**src/rtl/mux2_stream_arbiter_if.sv**
```systemverilog
// Handshake bundle for the 2:1 stream arbiter: two valid/ready requesters,
// one registered output channel and the mux select / busy status.
interface mux2_stream_arbiter_if #(
  parameter int WIDTH = 8
) ();
  logic [WIDTH-1:0] A_DATA;
  logic             A_VALID;
  logic             A_LAST;
  logic             A_READY;
  logic [WIDTH-1:0] B_DATA;
  logic             B_VALID;
  logic             B_LAST;
  logic             B_READY;
  logic [WIDTH-1:0] Z_DATA;
  logic             Z_VALID;
  logic             Z_LAST;
  logic             Z_READY;
  logic             S;
  logic             BUSY;

  modport slave (
    input  A_DATA, A_VALID, A_LAST,
    input  B_DATA, B_VALID, B_LAST,
    input  Z_READY,
    output A_READY, B_READY,
    output Z_DATA, Z_VALID, Z_LAST,
    output S, BUSY
  );

  modport master (
    output A_DATA, A_VALID, A_LAST,
    output B_DATA, B_VALID, B_LAST,
    output Z_READY,
    input  A_READY, B_READY,
    input  Z_DATA, Z_VALID, Z_LAST,
    input  S, BUSY
  );
endinterface

```
**src/rtl/mux2_stream_arbiter.sv**
```systemverilog
// Packet-granular round-robin arbiter sharing one registered 2:1 output channel
// between requesters A and B; a grant ends on LAST or after MAX_BURST beats.
module mux2_stream_arbiter #(
  parameter int WIDTH     = 8,
  parameter int MAX_BURST = 4
) (
  input  logic                  CLK,
  input  logic                  RST,
  mux2_stream_arbiter_if.slave  bus
);

  localparam int                CNT_W   = $clog2(MAX_BURST + 1);
  localparam logic [CNT_W-1:0]  CNT_LIM = CNT_W'(MAX_BURST);

  typedef enum logic [1:0] {
    IDLE  = 2'd0,
    GNT_A = 2'd1,
    GNT_B = 2'd2
  } state_t;

  state_t           state;
  state_t           state_nxt;
  logic             prio;
  logic             sel_p1;
  logic [CNT_W-1:0] cnt;
  logic [CNT_W-1:0] cnt_inc;

  logic [WIDTH-1:0] z_data_p1;
  logic             z_last_p1;
  logic             vld_p1;

  logic             free;
  logic             own_valid;
  logic             own_last;
  logic [WIDTH-1:0] own_data;
  logic             accept;
  logic             rel;

  always_comb begin
    free      = !vld_p1 || bus.Z_READY;
    own_valid = 1'b0;
    own_last  = 1'b0;
    own_data  = '0;
    case (state)
      GNT_A: begin
        own_valid = bus.A_VALID;
        own_last  = bus.A_LAST;
        own_data  = bus.A_DATA;
      end
      GNT_B: begin
        own_valid = bus.B_VALID;
        own_last  = bus.B_LAST;
        own_data  = bus.B_DATA;
      end
      default: ;
    endcase
    accept  = (state != IDLE) && free && own_valid;
    cnt_inc = cnt + CNT_W'(1);
    // LAST and the burst limit on the same beat still give one release.
    rel     = accept && (own_last || (cnt_inc == CNT_LIM));

    state_nxt = state;
    case (state)
      IDLE: begin
        if (bus.A_VALID && bus.B_VALID) state_nxt = prio ? GNT_B : GNT_A;
        else if (bus.A_VALID)           state_nxt = GNT_A;
        else if (bus.B_VALID)           state_nxt = GNT_B;
      end
      GNT_A, GNT_B: begin
        if (rel) state_nxt = IDLE;
      end
      default: state_nxt = IDLE;
    endcase
  end

  always_ff @(posedge CLK or posedge RST) begin
    if (RST) state <= IDLE;
    else     state <= state_nxt;
  end

  always_ff @(posedge CLK or posedge RST) begin
    if (RST) begin
      prio   <= 1'b0;
      sel_p1 <= 1'b0;
      cnt    <= '0;
    end else begin
      if ((state == IDLE) && (state_nxt != IDLE)) begin
        sel_p1 <= (state_nxt == GNT_B);
        cnt    <= '0;
      end else if (accept) begin
        cnt <= rel ? '0 : cnt_inc;
      end
      if (rel) prio <= (state == GNT_A);
    end
  end

  // Stage p1: single output register, held while downstream stalls.
  always_ff @(posedge CLK or posedge RST) begin
    if (RST) begin
      vld_p1    <= 1'b0;
      z_last_p1 <= 1'b0;
      z_data_p1 <= '0;
    end else if (accept) begin
      vld_p1    <= 1'b1;
      z_last_p1 <= own_last;
      z_data_p1 <= own_data;
    end else if (free) begin
      vld_p1    <= 1'b0;
    end
  end

  assign bus.A_READY = (state == GNT_A) && free;
  assign bus.B_READY = (state == GNT_B) && free;
  assign bus.BUSY    = (state != IDLE);
  assign bus.S       = sel_p1;
  assign bus.Z_DATA  = z_data_p1;
  assign bus.Z_VALID = vld_p1;
  assign bus.Z_LAST  = z_last_p1;

endmodule

```
**src/flat_wrapper.sv**
```systemverilog
// flat-port wrapper written by rule: the top's interface ports become plain ports
module mux2_stream_arbiter_flat 
#(
  parameter int WIDTH     = 8,
  parameter int MAX_BURST = 4
)
  (CLK, RST, bus_A_DATA, bus_A_VALID, bus_A_LAST, bus_B_DATA, bus_B_VALID, bus_B_LAST, bus_Z_READY, bus_A_READY, bus_B_READY, bus_Z_DATA, bus_Z_VALID, bus_Z_LAST, bus_S, bus_BUSY);
  mux2_stream_arbiter_if #(.WIDTH(WIDTH)) bus_i ();
  input  logic CLK;
  input  logic RST;
  input wire logic [$bits(bus_i.A_DATA)-1:0] bus_A_DATA;
  input wire logic [$bits(bus_i.A_VALID)-1:0] bus_A_VALID;
  input wire logic [$bits(bus_i.A_LAST)-1:0] bus_A_LAST;
  input wire logic [$bits(bus_i.B_DATA)-1:0] bus_B_DATA;
  input wire logic [$bits(bus_i.B_VALID)-1:0] bus_B_VALID;
  input wire logic [$bits(bus_i.B_LAST)-1:0] bus_B_LAST;
  input wire logic [$bits(bus_i.Z_READY)-1:0] bus_Z_READY;
  output wire logic [$bits(bus_i.A_READY)-1:0] bus_A_READY;
  output wire logic [$bits(bus_i.B_READY)-1:0] bus_B_READY;
  output wire logic [$bits(bus_i.Z_DATA)-1:0] bus_Z_DATA;
  output wire logic [$bits(bus_i.Z_VALID)-1:0] bus_Z_VALID;
  output wire logic [$bits(bus_i.Z_LAST)-1:0] bus_Z_LAST;
  output wire logic [$bits(bus_i.S)-1:0] bus_S;
  output wire logic [$bits(bus_i.BUSY)-1:0] bus_BUSY;
  assign bus_i.A_DATA = bus_A_DATA;
  assign bus_i.A_VALID = bus_A_VALID;
  assign bus_i.A_LAST = bus_A_LAST;
  assign bus_i.B_DATA = bus_B_DATA;
  assign bus_i.B_VALID = bus_B_VALID;
  assign bus_i.B_LAST = bus_B_LAST;
  assign bus_i.Z_READY = bus_Z_READY;
  assign bus_A_READY = bus_i.A_READY;
  assign bus_B_READY = bus_i.B_READY;
  assign bus_Z_DATA = bus_i.Z_DATA;
  assign bus_Z_VALID = bus_i.Z_VALID;
  assign bus_Z_LAST = bus_i.Z_LAST;
  assign bus_S = bus_i.S;
  assign bus_BUSY = bus_i.BUSY;
  mux2_stream_arbiter #(.WIDTH(WIDTH), .MAX_BURST(MAX_BURST)) u_core (.CLK(CLK), .RST(RST), .bus(bus_i));
endmodule
```
**config.mk**
```make
export PLATFORM = asap7
export DESIGN_NAME = mux2_stream_arbiter_flat
export DESIGN_NICKNAME = d
export VERILOG_FILES = /design/src/rtl/mux2_stream_arbiter_if.sv /design/src/rtl/mux2_stream_arbiter.sv /design/src/flat_wrapper.sv
export SDC_FILE = /design/constraint.sdc
export NUM_CORES = 1
export LEC_CHECK = 0
export ABC_AREA = 1
export BUFFER_PORTS_ARGS = -buffer_cell BUFx4_ASAP7_75t_R
export CAP_MARGIN = 20
export CORE_MARGIN = 0.5
export CORE_UTILIZATION = 30
export CORNER = TC
export CTS_CLUSTER_DIAMETER = 25
export DETAILED_ROUTE_END_ITERATION = 8
export PLACE_DENSITY = 0.57
export SLEW_MARGIN = 20
export SYNTH_ARGS = -nofsm -noshare
export SYNTH_HDL_FRONTEND = slang
export SYNTH_SLANG_ARGS = --single-unit
```
**constraint.sdc**
```tcl
# times in ps, capacitances in fF
create_clock -name CLK -period 273 [get_ports CLK]
set_input_delay 27.3 -clock CLK [delete_from_list [all_inputs] [get_ports CLK]]
set_output_delay 27.3 -clock CLK [all_outputs]
set_load 2 [all_outputs]
```
**asap7_excerpts/config.mk**
```make
# Some lines of asap7/config.mk
# A value set with ?= is a default, which the design's own settings replace.
export DONT_USE_CELLS          = *x1p*_ASAP7* *xp*_ASAP7*
export DONT_USE_CELLS          += SDF* ICG*
export IO_PLACER_H             ?= M4
export IO_PLACER_V             ?= M5
export PLACE_DENSITY ?= 0.60
export MIN_ROUTING_LAYER       ?= M2
export MIN_CLK_ROUTING_LAYER   ?= M4
export MAX_ROUTING_LAYER       ?= M7
```
**asap7_excerpts/tech.lef**
```lef
# Some lines of asap7/lef/asap7_tech_1x_201209.lef
LAYER M1
  TYPE ROUTING ;
  DIRECTION VERTICAL ;
  PITCH 0.036 ;
  WIDTH 0.018 ;
END M1
LAYER M2
  TYPE ROUTING ;
  DIRECTION HORIZONTAL ;
  WIDTH 0.018 ;
  PITCH 0.045 0.036 ;
END M2
LAYER M3
  TYPE ROUTING ;
  DIRECTION VERTICAL ;
  PITCH 0.036 ;
  WIDTH 0.018 ;
END M3
LAYER M4
  TYPE ROUTING ;
  DIRECTION HORIZONTAL ;
  PITCH 0.048 ;
  WIDTH 0.024 ;
END M4
LAYER M5
  TYPE ROUTING ;
  DIRECTION VERTICAL ;
  PITCH 0.048 ;
  WIDTH 0.024 ;
END M5
LAYER M6
  TYPE ROUTING ;
  DIRECTION HORIZONTAL ;
  PITCH 0.064 ;
  WIDTH 0.032 ;
END M6
LAYER M7
  TYPE ROUTING ;
  DIRECTION VERTICAL ;
  PITCH 0.064 ;
  WIDTH 0.032 ;
  TYPE ROUTING ;
  DIRECTION VERTICAL ;
END M7
# Some lines of asap7/lef/asap7sc7p5t_28_R_1x_220121a.lef
SITE asap7sc7p5t
  CLASS CORE ;
  SIZE 0.054 BY 0.270 ;
END asap7sc7p5t
```
**asap7_excerpts/setRC.tcl**
```tcl
# Some lines of asap7/setRC.tcl
# Resistance in kohm and capacitance in fF, per um of wire. Final timing uses extracted values instead.
set_layer_rc -layer M2 -resistance 4.62311E-02 -capacitance 1.84542E-01
set_layer_rc -layer M3 -resistance 3.63251E-02 -capacitance 1.53955E-01
set_layer_rc -layer M4 -resistance 2.03083E-02 -capacitance 1.89434E-01
set_layer_rc -layer M5 -resistance 1.93005E-02 -capacitance 1.71593E-01
set_layer_rc -layer M6 -resistance 1.18619E-02 -capacitance 1.76146E-01
set_layer_rc -layer M7 -resistance 1.25311E-02 -capacitance 1.47030E-01
set_wire_rc -signal -resistance 3.23151E-02 -capacitance 1.73323E-01
set_wire_rc -clock -resistance 5.13971E-02 -capacitance 1.44549E-01
```
**asap7_excerpts/cells.lib**
```liberty
/* Parts of the Liberty data used for synthesis and timing (excerpt, values as in the source). It
   holds, for a selection of cell families, the type with the most total area after synthesis of run
   1. Some cells of the worst setup path after synthesis of run 1 are included. Delay tables are
   given for some arcs of that path. Where several tables fit an arc's edges, the slowest sets its
   delay; tables that set no delay on this path are left out. Units and nominal conditions, the same
   in each file, are given once. Other cells, attributes and tables are omitted. */
/* asap7/lib/NLDM/asap7sc7p5t_AO_RVT_TT_nldm_211120.lib.gz */
library (asap7sc7p5t_AO_RVT_TT_nldm_211120) {
  delay_model : table_lookup;
  capacitive_load_unit (1,ff);
  leakage_power_unit : "1pW";
  time_unit : "1ps";
  voltage_unit : "1V";
  input_threshold_pct_fall : 50;
  input_threshold_pct_rise : 50;
  nom_temperature : 25;
  nom_voltage : 0.7;
  output_threshold_pct_fall : 50;
  output_threshold_pct_rise : 50;
  slew_lower_threshold_pct_fall : 10;
  slew_lower_threshold_pct_rise : 10;
  slew_upper_threshold_pct_fall : 90;
  slew_upper_threshold_pct_rise : 90;
  operating_conditions (PVT_0P7V_25C) {
    process : 1;
    temperature : 25;
    voltage : 0.7;
  }
  cell (AO22x1_ASAP7_75t_R) {
    area : 0.13122;
    leakage_power () {
      value : 109.675;
    }
    pin (Y) {
      direction : output;
      function : "(A1 * A2) + (B1 * B2)";
      max_capacitance : 46.08;
    }
    pin (A1) {
      direction : input;
      capacitance : 0.373286;
    }
    pin (A2) {
      direction : input;
      capacitance : 0.408576;
    }
    pin (B1) {
      direction : input;
      capacitance : 0.396932;
    }
    pin (B2) {
      direction : input;
      capacitance : 0.423442;
    }
  }
}
/* asap7/lib/NLDM/asap7sc7p5t_INVBUF_RVT_TT_nldm_220122.lib.gz */
library (asap7sc7p5t_INVBUF_RVT_TT_nldm_211120) {
  lu_table_template (delay_template_7x7_x1) {
    variable_1 : input_net_transition;
    variable_2 : total_output_net_capacitance;
  }
  cell (INVx1_ASAP7_75t_R) {
    area : 0.04374;
    pin (Y) {
      direction : output;
      function : "!A";
      max_capacitance : 46.08;
      timing () {
        related_pin : "A";
        timing_sense : negative_unate;
        timing_type : combinational;
        cell_rise (delay_template_7x7_x1) {
          index_1 ("5, 10, 20, 40, 80, 160, 320");
          index_2 ("0.72, 1.44, 2.88, 5.76, 11.52, 23.04, 46.08");
          values ( \
            "6.90715, 9.84125, 15.5755, 26.9756, 49.6911, 95.0852, 185.841", \
            "8.69936, 11.6159, 17.3129, 28.738, 51.4415, 96.774, 187.526", \
            "11.5932, 15.2686, 21.1646, 32.4575, 55.0418, 100.506, 191.151", \
            "15.6899, 20.6986, 28.2361, 39.9619, 62.513, 107.798, 198.791", \
            "21.0838, 28.1233, 38.7407, 54.3196, 77.9532, 123.03, 213.516", \
            "28.5652, 38.3047, 53.061, 74.7708, 106.1, 154.007, 243.749", \
            "38.8422, 52.0426, 72.259, 102.852, 146.785, 210.057, 305.864" \
          );
        }
      }
    }
    pin (A) {
      direction : input;
      capacitance : 0.619928;
    }
  }
}
/* asap7/lib/NLDM/asap7sc7p5t_OA_RVT_TT_nldm_211120.lib.gz */
library (asap7sc7p5t_OA_RVT_TT_nldm_211120) {
  lu_table_template (delay_template_7x7_x1) {
    variable_1 : input_net_transition;
    variable_2 : total_output_net_capacitance;
  }
  cell (OAI21x1_ASAP7_75t_R) {
    area : 0.11664;
    pin (Y) {
      direction : output;
      function : "(!A1 * !A2) + (!B)";
      max_capacitance : 46.08;
      timing () {
        related_pin : "B";
        timing_sense : negative_unate;
        timing_type : combinational;
        when : "(!A1 * A2)";
        cell_fall (delay_template_7x7_x1) {
          index_1 ("5, 10, 20, 40, 80, 160, 320");
          index_2 ("0.72, 1.44, 2.88, 5.76, 11.52, 23.04, 46.08");
          values ( \
            "8.22744, 10.3949, 14.5718, 22.8155, 39.2879, 71.8663, 137.19", \
            "9.81541, 11.8825, 16.1018, 24.424, 40.7615, 73.4679, 138.733", \
            "12.418, 15.0063, 19.373, 27.5656, 44.0847, 76.5652, 142.019", \
            "15.9785, 19.4435, 25.0625, 34.3845, 50.7779, 83.1818, 148.368", \
            "20.6534, 25.3402, 32.9824, 45.1841, 64.108, 96.8758, 162.109", \
            "26.772, 32.9743, 43.1117, 59.5788, 85.2036, 123.983, 189.428", \
            "34.6669, 42.8067, 56.4126, 78.2367, 112.787, 164.733, 242.815" \
          );
        }
      }
    }
    pin (A1) {
      direction : input;
      capacitance : 1.1124;
    }
    pin (A2) {
      direction : input;
      capacitance : 0.952497;
    }
    pin (B) {
      direction : input;
      capacitance : 1.25069;
    }
  }
}
/* asap7/lib/NLDM/asap7sc7p5t_SEQ_RVT_TT_nldm_220123.lib */
library (asap7sc7p5t_SEQ_RVT_TT_nldm_220123) {
  lu_table_template (delay_template_7x7) {
    variable_1 : input_net_transition;
    variable_2 : total_output_net_capacitance;
  }
  cell (DFFASRHQNx1_ASAP7_75t_R) {
    area : 0.37908;
    leakage_power () {
      value : 288.555;
    }
    pin (QN) {
      direction : output;
      function : "IQN";
      max_capacitance : 46.08;
      timing () {
        related_pin : "CLK";
        timing_sense : non_unate;
        timing_type : rising_edge;
        cell_fall (delay_template_7x7) {
          index_1 ("5, 10, 20, 40, 80, 160, 320");
          index_2 ("0.72, 1.44, 2.88, 5.76, 11.52, 23.04, 46.08");
          values ( \
            "52.3163, 58.133, 67.2161, 80.6453, 102.26, 141.037, 216.121", \
            "54.0278, 59.8579, 68.9454, 82.3745, 103.994, 142.767, 217.848", \
            "57.3852, 63.2169, 72.3062, 85.7377, 107.359, 146.133, 221.215", \
            "63.0432, 68.8819, 77.9739, 91.4094, 113.046, 151.79, 226.828", \
            "71.2421, 77.1001, 86.1947, 99.6339, 121.274, 160.028, 235.072", \
            "82.509, 88.3227, 97.4044, 110.844, 132.466, 171.227, 246.26", \
            "97.6352, 103.419, 112.47, 125.896, 147.549, 186.348, 261.403" \
          );
        }
      }
    }
    pin (CLK) {
      direction : input;
      capacitance : 0.462899;
    }
    pin (D) {
      direction : input;
      capacitance : 0.561679;
    }
    pin (RESETN) {
      direction : input;
      capacitance : 0.73979;
    }
    pin (SETN) {
      direction : input;
      capacitance : 1.07945;
    }
    ff (IQN,IQNN) {
      clear : "!SETN";
      clocked_on : "CLK";
      next_state : "!D";
      preset : "!RESETN";
    }
  }
}
/* asap7/lib/NLDM/asap7sc7p5t_SIMPLE_RVT_TT_nldm_211120.lib.gz */
library (asap7sc7p5t_SIMPLE_RVT_TT_nldm_211120) {
  cell (NOR2x1_ASAP7_75t_R) {
    area : 0.08748;
    leakage_power () {
      value : 82.0628;
    }
    pin (Y) {
      direction : output;
      function : "(!A * !B)";
      max_capacitance : 46.08;
    }
    pin (A) {
      direction : input;
      capacitance : 1.00136;
    }
    pin (B) {
      direction : input;
      capacitance : 1.01718;
    }
  }
}
```
==> Use of the excerpt's cells after synthesis of run 1 <==
{ "synth_cells_by_type": {"columns": ["cell_type", "count", "area_um2"], "rows": [
  ["DFFASRHQNx1", 17, 6.444],
  ["NOR2x1", 15, 1.312],
  ["AO22x1", 8, 1.050],
  ["INVx1", 23, 1.006],
  ["OAI21x1", 6, 0.700],
  ["types not in the excerpt (12)", 38, 3.966],
  ["total", 107, 14.478]
]} }

==> Slew, load and delay along the worst setup path after synthesis of run 1 <==
Ideal clock, no wire load.
{ "synth_path_start": {"path_kind": "reg-to-reg", "launch_clock_arrival_ps": 0.0} }
{ "synth_path_arcs": {"columns": ["cell_type", "arc", "edges", "input_slew_ps", "output_load_fF", "arc_delay_ps"], "rows": [
  ["DFFASRHQNx1", "CLK->QN", "rise->fall", 0.0, 5.25, 76.5],
  ["INVx2", "A->Y", "fall->rise", 53.2, 3.60, 24.6],
  ["NOR2x1", "B->Y", "rise->fall", 28.6, 2.64, 21.6],
  ["NAND2x1", "B->Y", "fall->rise", 24.3, 0.96, 15.5],
  ["AOI21x1", "A2->Y", "rise->fall", 16.5, 2.78, 16.5],
  ["BUFx6f", "A->Y", "fall->fall", 24.8, 9.61, 27.5],
  ["AND2x2", "B->Y", "fall->fall", 15.9, 1.57, 23.1],
  ["INVx1", "A->Y", "fall->rise", 10.5, 1.25, 11.0],
  ["OAI21x1", "B->Y", "rise->fall", 14.1, 1.00, 11.8],
  ["NOR2x1", "A->Y", "fall->rise", 14.5, 0.56, 11.5]
]} }
{ "synth_capture": {"arrival_time_ps": 239.8, "required_ps": 248.4, "slack_ps": 8.6} }

==> impl_metrics.tcl, run 1 <==
set metrics [dict create \
    grt_pass1_wl_um 471 \
    nNetsFinal 195 \
    hpwl_um 222 \
    async_reset_ff_share_pct 100 \
    worst_pin_slew_ps 145 \
    numClockSinks 17 \
    synth.largest_area_cell "DFFASRHQNx1" \
    yosys_most_used_dff "DFFASRHQNx1" \
    status "finished, final reports clean" \
    postRouteAntennaNets 0 \
    clk_path_buf_depth 2 \
    io-pin-count 37 \
    path_cells "BUFx3, NOR2x1, BUFx3, OA21x2, BUFx4" \
    p_per_area_mw_per_mm2 20800 \
    start_util_pct 31.3 \
    rsz0062_at_grt "no" \
    yosys.area.top_type_share_pct 44.5 \
    wl_per_cell_um 1.31 \
    period_needed_ps 263 \
    min_from "bus_Z_READY" \
    finalSetupViolations 0 \
    finClkSkew_ps 4.41 \
    cts_tree "done" \
    clk_pin_slew_ps 30 \
    htreeDepth 1 \
    drc 0 \
    core_um2 46.3 \
    cpMaxStageDelayCell "DFFASRHQNx1" \
    synth.most_common_cell "INVx1" \
    synth_top_cells_by_area "DFFASRHQNx1 (45%), NOR2x1 (9.1%), AO22x1 (7.3%), INVx1 (6.9%), AO21x1 (5.4%)" \
    grt_pass1_vias 1110 \
    fin_crit_sh_pct 96.4 \
    synth_seq_cells 17 \
    syn_to_final_growth_pct 46.3 \
    rows 25 \
    r2r-start "u_core.state[0]$_DFF_PP0_" \
    drv_slew 0 \
    track_usage_pct 6.14 \
    ir_drop_uv 3560 \
    die_h_um 7.95 \
    place.gp.congestion 0.488 \
    slew_headroom_pct 54.6 \
    synthCells 107 \
    clk_latency_ps 44 \
    num-fill-cells 253 \
    cp_common_cell "BUFx3" \
    maxCapViolCount 0 \
    layout-drive-gt1-share_pct 33.9 \
    die_w_um 7.95 \
    grt_overflow_total 0 \
    synth.avg_cell_area_um2 0.135 \
    leakagePower_nw 15.1 \
    ctsRootBufferMaster "BUFx2" \
    grt_max_degree 18 \
    hold_viol_final 0 \
    cp-start-kind "register" \
    routed_wl_um 289 \
    path_class "reg2out" \
    critical-path-max-stage-delay_ps 72 \
    vias_per_cell 5.03 \
    synth.distinct_cells 17 \
    crit_fanout 11 \
    antenna_cells 0 \
    numCtsBuffers 3 \
    portBuffers 36 \
    syn_area_um2 14.5 \
    num_vias 1112 \
    arrival_ps 236 \
    setup_tns_ps 0 \
    cp.required_ps 246 \
    drt_pass1_iterations 2 \
    die_area_um2 63.1 \
    finalPower_mw 0.440 \
    worstSetupEndpointType "output pin" \
    clock.fmax_mhz 3800 \
    synth_common_cells "INVx1 (23), DFFASRHQNx1 (17), NOR2x1 (15), AO21x1 (9), AO22x1 (8)" \
    yosysWarnings 1 \
    ys_seq_area_share_pct 44.5 \
    drt_iter0_drc 12 \
    cp-startpoint "u_core.state[0]$_DFF_PP0_" \
    hold_path_class "in2reg" \
]
[per-layer routing]
metal | routed length, um | vias up | track usage (%)
M7 | 0 | - | 0
M5 | 7 | 0 | 1.30
M6 | 0 | 0 | 0
M1 | - | 447 | -
M4 | 34 | 15 | 1.73
M3 | 140 | 63 | 13.4
M2 | 106 | 587 | 13.1
[cell type report]
cell class                      instances  area [um2]  share of cell area (%)
Multi-Input combinational cell         61        6.47                    30.6
Sequential cell                        17        6.44                    30.4
Timing Repair Buffer                   48        4.71                    22.2
Tap cell                               50        1.46                    6.88
Inverter                               24        1.06                    5.02
Tie cell                               17       0.744                    3.51
Clock buffer                            4       0.292                    1.38
[path summary, 6_finish.rpt]
check	endpoint	slack, ps	cells after the start
hold reg to reg	u_core.bus.S$_DFFE_PP0P_	56	1
max in group asynchronous	u_core.cnt[2]$_DFFE_PP0P_	224	2
hold / removal	u_core.bus.Z_VALID$_DFFE_PP0P_	12	3
setup reg to reg	u_core.cnt[1]$_DFFE_PP0P_	13	8
setup / recovery	bus_A_READY	10	5
min in group asynchronous	u_core.state[0]$_DFF_PP0_	21	2
[where the power goes]
part	total (mW)	switching, mW	internal [mW]
Clock	0.0372	0.0223	0.0150
Sequential	0.129	0.0236	0.106
Combinational	0.273	0.140	0.133
Total	0.440	0.186	0.254
[critical path, delay by kind of cell (launching register included)]
family / cells / cell delay, ps
compound gates: 1 / 24
simple gates: 1 / 14
buf+inv: 3 / 79
flops: 1 / 72
[cell usage in the layout (no fill, tap or decap), drive strengths merged]
cell type,n
OA21,2
BUF,52
AND3,2
INV,24
AO21,9
AO22,8
NOR2,15
AND2,1
OAI21,6
AOI21,6
DFFASRHQN,17
NAND3,4
TIEHI,17
NAND2,8
[flip-flops by register name (all words and copies together), names as in the netlist]
register            count
u_core.bus.S            1
u_core.cnt              3
u_core.bus.Z_VALID      1
u_core.bus.Z_DATA       8
u_core.bus.Z_LAST       1
u_core.state            2
u_core.prio             1
[metrics by stage]
stage                     utilization (%)  hold WS, ps  instance area (um2)  instances  worst slack, ps
after CTS                            45.1         10.6                 20.9        218            0.562
final                                45.8         12.0                 21.2        221             9.96
after floorplan                         -         24.1                 15.2        123             8.60
after global routing                 45.8         9.65                 21.2        221             1.22
after global placement               43.7         49.4                 20.2        210             12.4
after detailed placement             43.7         50.3                 20.2        210             6.66
[cells by family (layout without fill, tap and decap cells)]
family          after synthesis  in the layout  synth area share [%]
compound gates               31             31                  23.8
simple gates                 30             30                  20.5
buf+inv                      28             76                  10.9
flops                        17             17                  44.5
other cells                   1             17                 0.302
[repair_timing]
item,4_1_cts,5_1_grt
setup buffers,3,3
gates resized for setup,0,1
hold buffers,1,0
setup endpoints to repair,2,3
hold endpoints to repair,1,0
Power figures use the tool's default switching activity.
==> inputs of run 2 (changes only) <==
- BUFFER_PORTS_ARGS: -buffer_cell BUFx4_ASAP7_75t_R -> unset
- CORE_ASPECT_RATIO: unset -> 0.6
- DONT_BUFFER_PORTS: unset -> 1
- PLACE_DENSITY: 0.57 -> unset
- PLACE_DENSITY_LB_ADDON: unset -> 0.12
==> run 2 against run 1 <==
- die area rose by 0.74%
- fmax fell by 0.73%
- setup slack got worse by 1.9 ps
- critical path depth rose by 3
- cell count fell by 14%
- non-clock buffer count fell by 18
- clock skew fell by 0.93 ps
- design area fell by 13%
- critical path type is now reg2reg
- largest cell class is now sequential cells
==> impl_metrics.tcl, run 2 (synthesis gave the netlist of run 1 again) <==
set metrics [dict create \
    status "finished, final reports clean" \
    worst_pin_slew_ps 151 \
    finClkSkew_ps 3.48 \
    vias_per_cell 5.75 \
    num_vias 1098 \
    cp-start-kind "register" \
    wl_per_cell_um 1.51 \
    antenna_cells 0 \
    rows 19 \
    rsz0062_at_grt "yes" \
    path_class "reg2reg" \
    grt_pass1_vias 1022 \
    cpMaxStageDelayCell "DFFASRHQNx1" \
    die_w_um 9.97 \
    whs_path_depth 4 \
    seq_area_um2 6.44 \
    portBuffers 0 \
    clk_path_buf_depth 2 \
    grt_pass1_wl_um 461 \
    track_usage_pct 5.91 \
    grt_max_degree 18 \
    die_area_um2 63.6 \
    routed_wl_um 288 \
    slew_headroom_pct 52.8 \
    multi_input_comb_area_um2 6.42 \
    hold_path_class "in2reg" \
    io-pin-count 37 \
    finish.utilization_pct 40.4 \
    crit_fanout 4 \
    worst_slack_ps 8.02 \
    numCtsBuffers 3 \
    place_area_um2 16.4 \
    htreeDepth 1 \
    nNetsFinal 177 \
    p_per_area_mw_per_mm2 22100 \
    cp_common_cell "AOI21x1" \
    drt_iter0_drc 8 \
    layout_commonest_cell "BUFx2" \
    drt_pass1_iterations 2 \
    finalPower_mw 0.408 \
    cp.required_ps 312 \
    syn_to_final_growth_pct 27.6 \
    hpwl_um 223 \
    ir_drop_uv 3790 \
    drc 0 \
    hold_viol_final 0 \
    preCtsSetupSlack_ps 5.46 \
    critical-path-max-stage-delay_ps 80 \
    clock.fmax_mhz 3770 \
    clk_pin_slew_ps 30 \
    path_cells "INVx2, NOR2x1, NAND2x1, AOI21x1, NAND2x1, AOI21x1, AOI21x1, NOR2x1" \
    finalSetupViolations 0 \
    most-common-layout-cells "BUFx2 (25), INVx1 (23), DFFASRHQNx1 (17), TIEHIx1 (17), NOR2x1 (15)" \
    num-fill-cells 255 \
    hold_ws_ps 3.05 \
    die_h_um 6.38 \
    postRouteAntennaNets 0 \
    r2r_cells 8 \
    maxCapViolCount 0 \
    ctsRootBufferMaster "BUFx2" \
    start_util_pct 31.7 \
    clk_latency_ps 45 \
    numClockSinks 17 \
    leakagePower_nw 11.7 \
    largest_reg_flops 8 \
    cts_tree "done" \
    place.gp.congestion 0.511 \
    grt_overflow_total 0 \
    arrival_ps 304 \
    worstSetupEndpointType "register" \
    fin_crit_sh_pct 97.1 \
    stdcell_area_um2 18.5 \
    layout-drive-gt1-share_pct 25.5 \
    period_needed_ps 265 \
    core_um2 45.7 \
    drv_slew 0 \
]
run 2: per-stage QoR:
stage | TNS (ps) | std cells
after floorplan | 0 | 123
after global placement | 0 | 164
after detailed placement | 0 | 164
after CTS | 0 | 189
after global routing | -2.84 | 191
final | 0 | 191
run 2: path summary, 6_finish.rpt:
kind	startpoint	endpoint	slack (ps)
worst max-delay path	u_core.state[1]$_DFF_PP0_	u_core.cnt[1]$_DFFE_PP0P_	8
worst min-delay path	bus_B_VALID	u_core.state[1]$_DFF_PP0_	3
worst max register to register	u_core.state[1]$_DFF_PP0_	u_core.cnt[1]$_DFFE_PP0P_	8
worst min register to register	u_core.bus.S$_DFFE_PP0P_	u_core.bus.S$_DFFE_PP0P_	56
max in group asynchronous	RST	u_core.prio$_DFFE_PP0P_	230
min in group asynchronous	RST	u_core.bus.Z_DATA[3]$_DFFE_PP0P_	14
run 2: report_power, final:
group	internal [mW]	switching (mW)	total (mW)
clock	0.0150	0.0232	0.0382
combinational	0.104	0.135	0.239
sequential	0.106	0.0252	0.131
total	0.225	0.183	0.408
run 2: cell type report:
type	count	share of cell area, %
well taps	38	6.00
flip-flops and latches	17	34.9
multi-input cells	61	34.7
repair buffers	30	13.0
inverters	24	5.76
tie cells	17	4.03
clock buffers	4	1.58
run 2: critical path: cells and delay by family (launching register included):
| kind | cells | cell delay, ps |
|---|---|---|
| AND/OR/NAND/NOR | 4 | 83 |
| flip-flops | 1 | 80 |
| AO/OA/AOI/OAI | 3 | 70 |
| buffers and inverters | 1 | 25 |
run 2: layer usage:
metal	vias up	GRT usage, %	wire (um)
M1	411	-	-
M2	596	15.7	131
M3	67	9.23	119
M4	24	2.90	24
M5	0	1.71	13
M6	0	0	0
M7	-	0	0
run 2: timing repair:
| item | in CTS | in global routing |
|---|---|---|
| pin swaps | 0 | 2 |
| endpoints found under the setup margin | 1 | 4 |
| hold buffers | 20 | 1 |
| setup buffers | 1 | 1 |
| gates cloned | 0 | 0 |
| resized for setup | 0 | 1 |
| endpoints found under the hold margin | 29 | 1 |
==> inputs of run 3 (changes only) <==
- CTS_CLUSTER_SIZE: unset -> 8
- MAX_ROUTING_LAYER: unset -> M5
==> run 3 against run 2 <==
- sequential cell count stayed put
- sequential power about the same
- register-to-register slack about the same
- clock skew up 0.37 ps
- sequential share of layout area fell by 1.4 points
- fmax is 0.26% higher
- critical path type unchanged
==> impl_metrics.tcl, run 3 (synthesis gave the netlist of run 1 again) <==
set metrics [dict create \
    clk_path_buf_depth 2 \
    worst_pin_slew_ps 153 \
    die_area_um2 63.6 \
    status "finished, final reports clean" \
    cp.required_ps 301 \
    grt_max_degree 18 \
    nNetsFinal 183 \
    die_w_um 9.97 \
    largest_reg_flops 8 \
    seq_area_um2 6.44 \
    numCtsBuffers 3 \
    maxCapViolCount 0 \
    crit_fanout 4 \
    stdcell_area_um2 19.2 \
    core_um2 45.7 \
    grt_overflow_total 0 \
    most-common-layout-cells "BUFx2 (25), INVx1 (23), DFFASRHQNx1 (17), TIEHIx1 (17), NOR2x1 (15)" \
    num-fill-cells 238 \
    htreeDepth 1 \
    slew_headroom_pct 52.3 \
    die_h_um 6.38 \
    postRouteAntennaNets 0 \
    antenna_cells 0 \
    drt_iter0_drc 37 \
    drt_pass1_iterations 2 \
    worstSetupEndpointType "register" \
    ctsRootBufferMaster "BUFx2" \
    vias_per_cell 5.69 \
    grt_pass1_vias 1042 \
    track_usage_pct 8.09 \
    rsz0062_at_grt "yes" \
    place.gp.congestion 0.561 \
    hpwl_um 224 \
    drv_slew 0 \
    fin_crit_sh_pct 96.8 \
    routed_wl_um 297 \
    cp-start-kind "register" \
    clock.fmax_mhz 3780 \
    p_per_area_mw_per_mm2 22900 \
    path_class "reg2reg" \
    period_needed_ps 264 \
    numClockSinks 17 \
    layout_commonest_cell "BUFx2" \
    hold_path_class "in2reg" \
    finish.utilization_pct 42.1 \
    leakagePower_nw 13.1 \
    multi_input_comb_area_um2 6.42 \
    num_vias 1121 \
    clk_pin_slew_ps 33 \
    wl_per_cell_um 1.51 \
    ir_drop_uv 4700 \
    grt_pass1_wl_um 483 \
    start_util_pct 31.7 \
    rows 19 \
    cts_tree "done" \
    hold_ws_ps 4.65 \
    clk_latency_ps 46 \
    drc 0 \
    io-pin-count 37 \
    place_area_um2 16.4 \
    finalSetupViolations 0 \
    layout-drive-gt1-share_pct 28.3 \
    finalPower_mw 0.441 \
    worst_slack_ps 8.70 \
    arrival_ps 292 \
    hold_viol_final 0 \
    portBuffers 0 \
    syn_to_final_growth_pct 32.8 \
    finClkSkew_ps 3.85 \
    preCtsSetupSlack_ps 4.90 \
]
run 3: repair_timing:
item | 4_1_cts | 5_1_grt
setup buffers | 1 | 6
setup endpoints to repair | 1 | 3
gates resized for setup | 0 | 3
pin swaps | 0 | 5
hold buffers | 21 | 1
endpoints found under the hold margin | 29 | 1
run 3: metal layers:
metal | vias up | GRT usage [%] | routed length, um | share of wire, %
M1 | 423 | - | - | -
M2 | 603 | 15.6 | 135 | 45
M3 | 71 | 10.2 | 123 | 41
M4 | 24 | 2.96 | 21 | 7.1
M5 | 0 | 2.05 | 15 | 5.1
M6 | 0 | - | 0 | 0
M7 | - | - | 0 | 0
run 3: area by class of cell:
cell class	instances	area share [%]
multi-input cells	61	33.4
tie cells	17	3.87
flip-flops and latches	17	33.5
clock buffers	4	2.20
repair buffers	36	15.8
inverters	24	5.53
well taps	38	5.76
run 3: path summary, 6_finish.rpt:
check	cells after the start	start	slack, ps	endpoint
max in group asynchronous	2	RST	231	u_core.bus.S$_DFFE_PP0P_
worst max-delay path	8	u_core.state[1]$_DFF_PP0_	9	u_core.bus.S$_DFFE_PP0P_
worst min register to register	1	u_core.bus.S$_DFFE_PP0P_	56	u_core.bus.S$_DFFE_PP0P_
worst min-delay path	4	bus_B_VALID	5	u_core.state[0]$_DFF_PP0_
min in group asynchronous	2	RST	12	u_core.bus.Z_DATA[3]$_DFFE_PP0P_
worst max register to register	8	u_core.state[1]$_DFF_PP0_	9	u_core.bus.S$_DFFE_PP0P_
run 3: stage by stage:
| step | setup TNS, ps | instances |
|---|---|---|
| 2_1_floorplan | 0 | 123 |
| 3_3_place_gp | 0 | 164 |
| 3_5_place_dp | 0 | 164 |
| 4_1_cts | 0 | 190 |
| 5_1_grt | -6.47 | 197 |
| 6_report | 0 | 197 |
run 3: report_power, final:
group / leakage (nW) / internal, mW / switching [mW] / total [mW]
Combinational: 9.89 / 0.119 / 0.139 / 0.258
Clock: 0.512 / 0.0267 / 0.0257 / 0.0523
Sequential: 2.73 / 0.106 / 0.0251 / 0.131
Total: 13.1 / 0.252 / 0.190 / 0.441
run 3: worst max-delay path, cell delays in order (launching register included):
cell and delay (ps):
DFFASRHQNx1 81, INVx2 21, NOR2x1 19, NAND2x1 13, AOI21x1 25, NAND2x1 24
AOI21x1 20, AOI21x1 25, OAI21x1 17
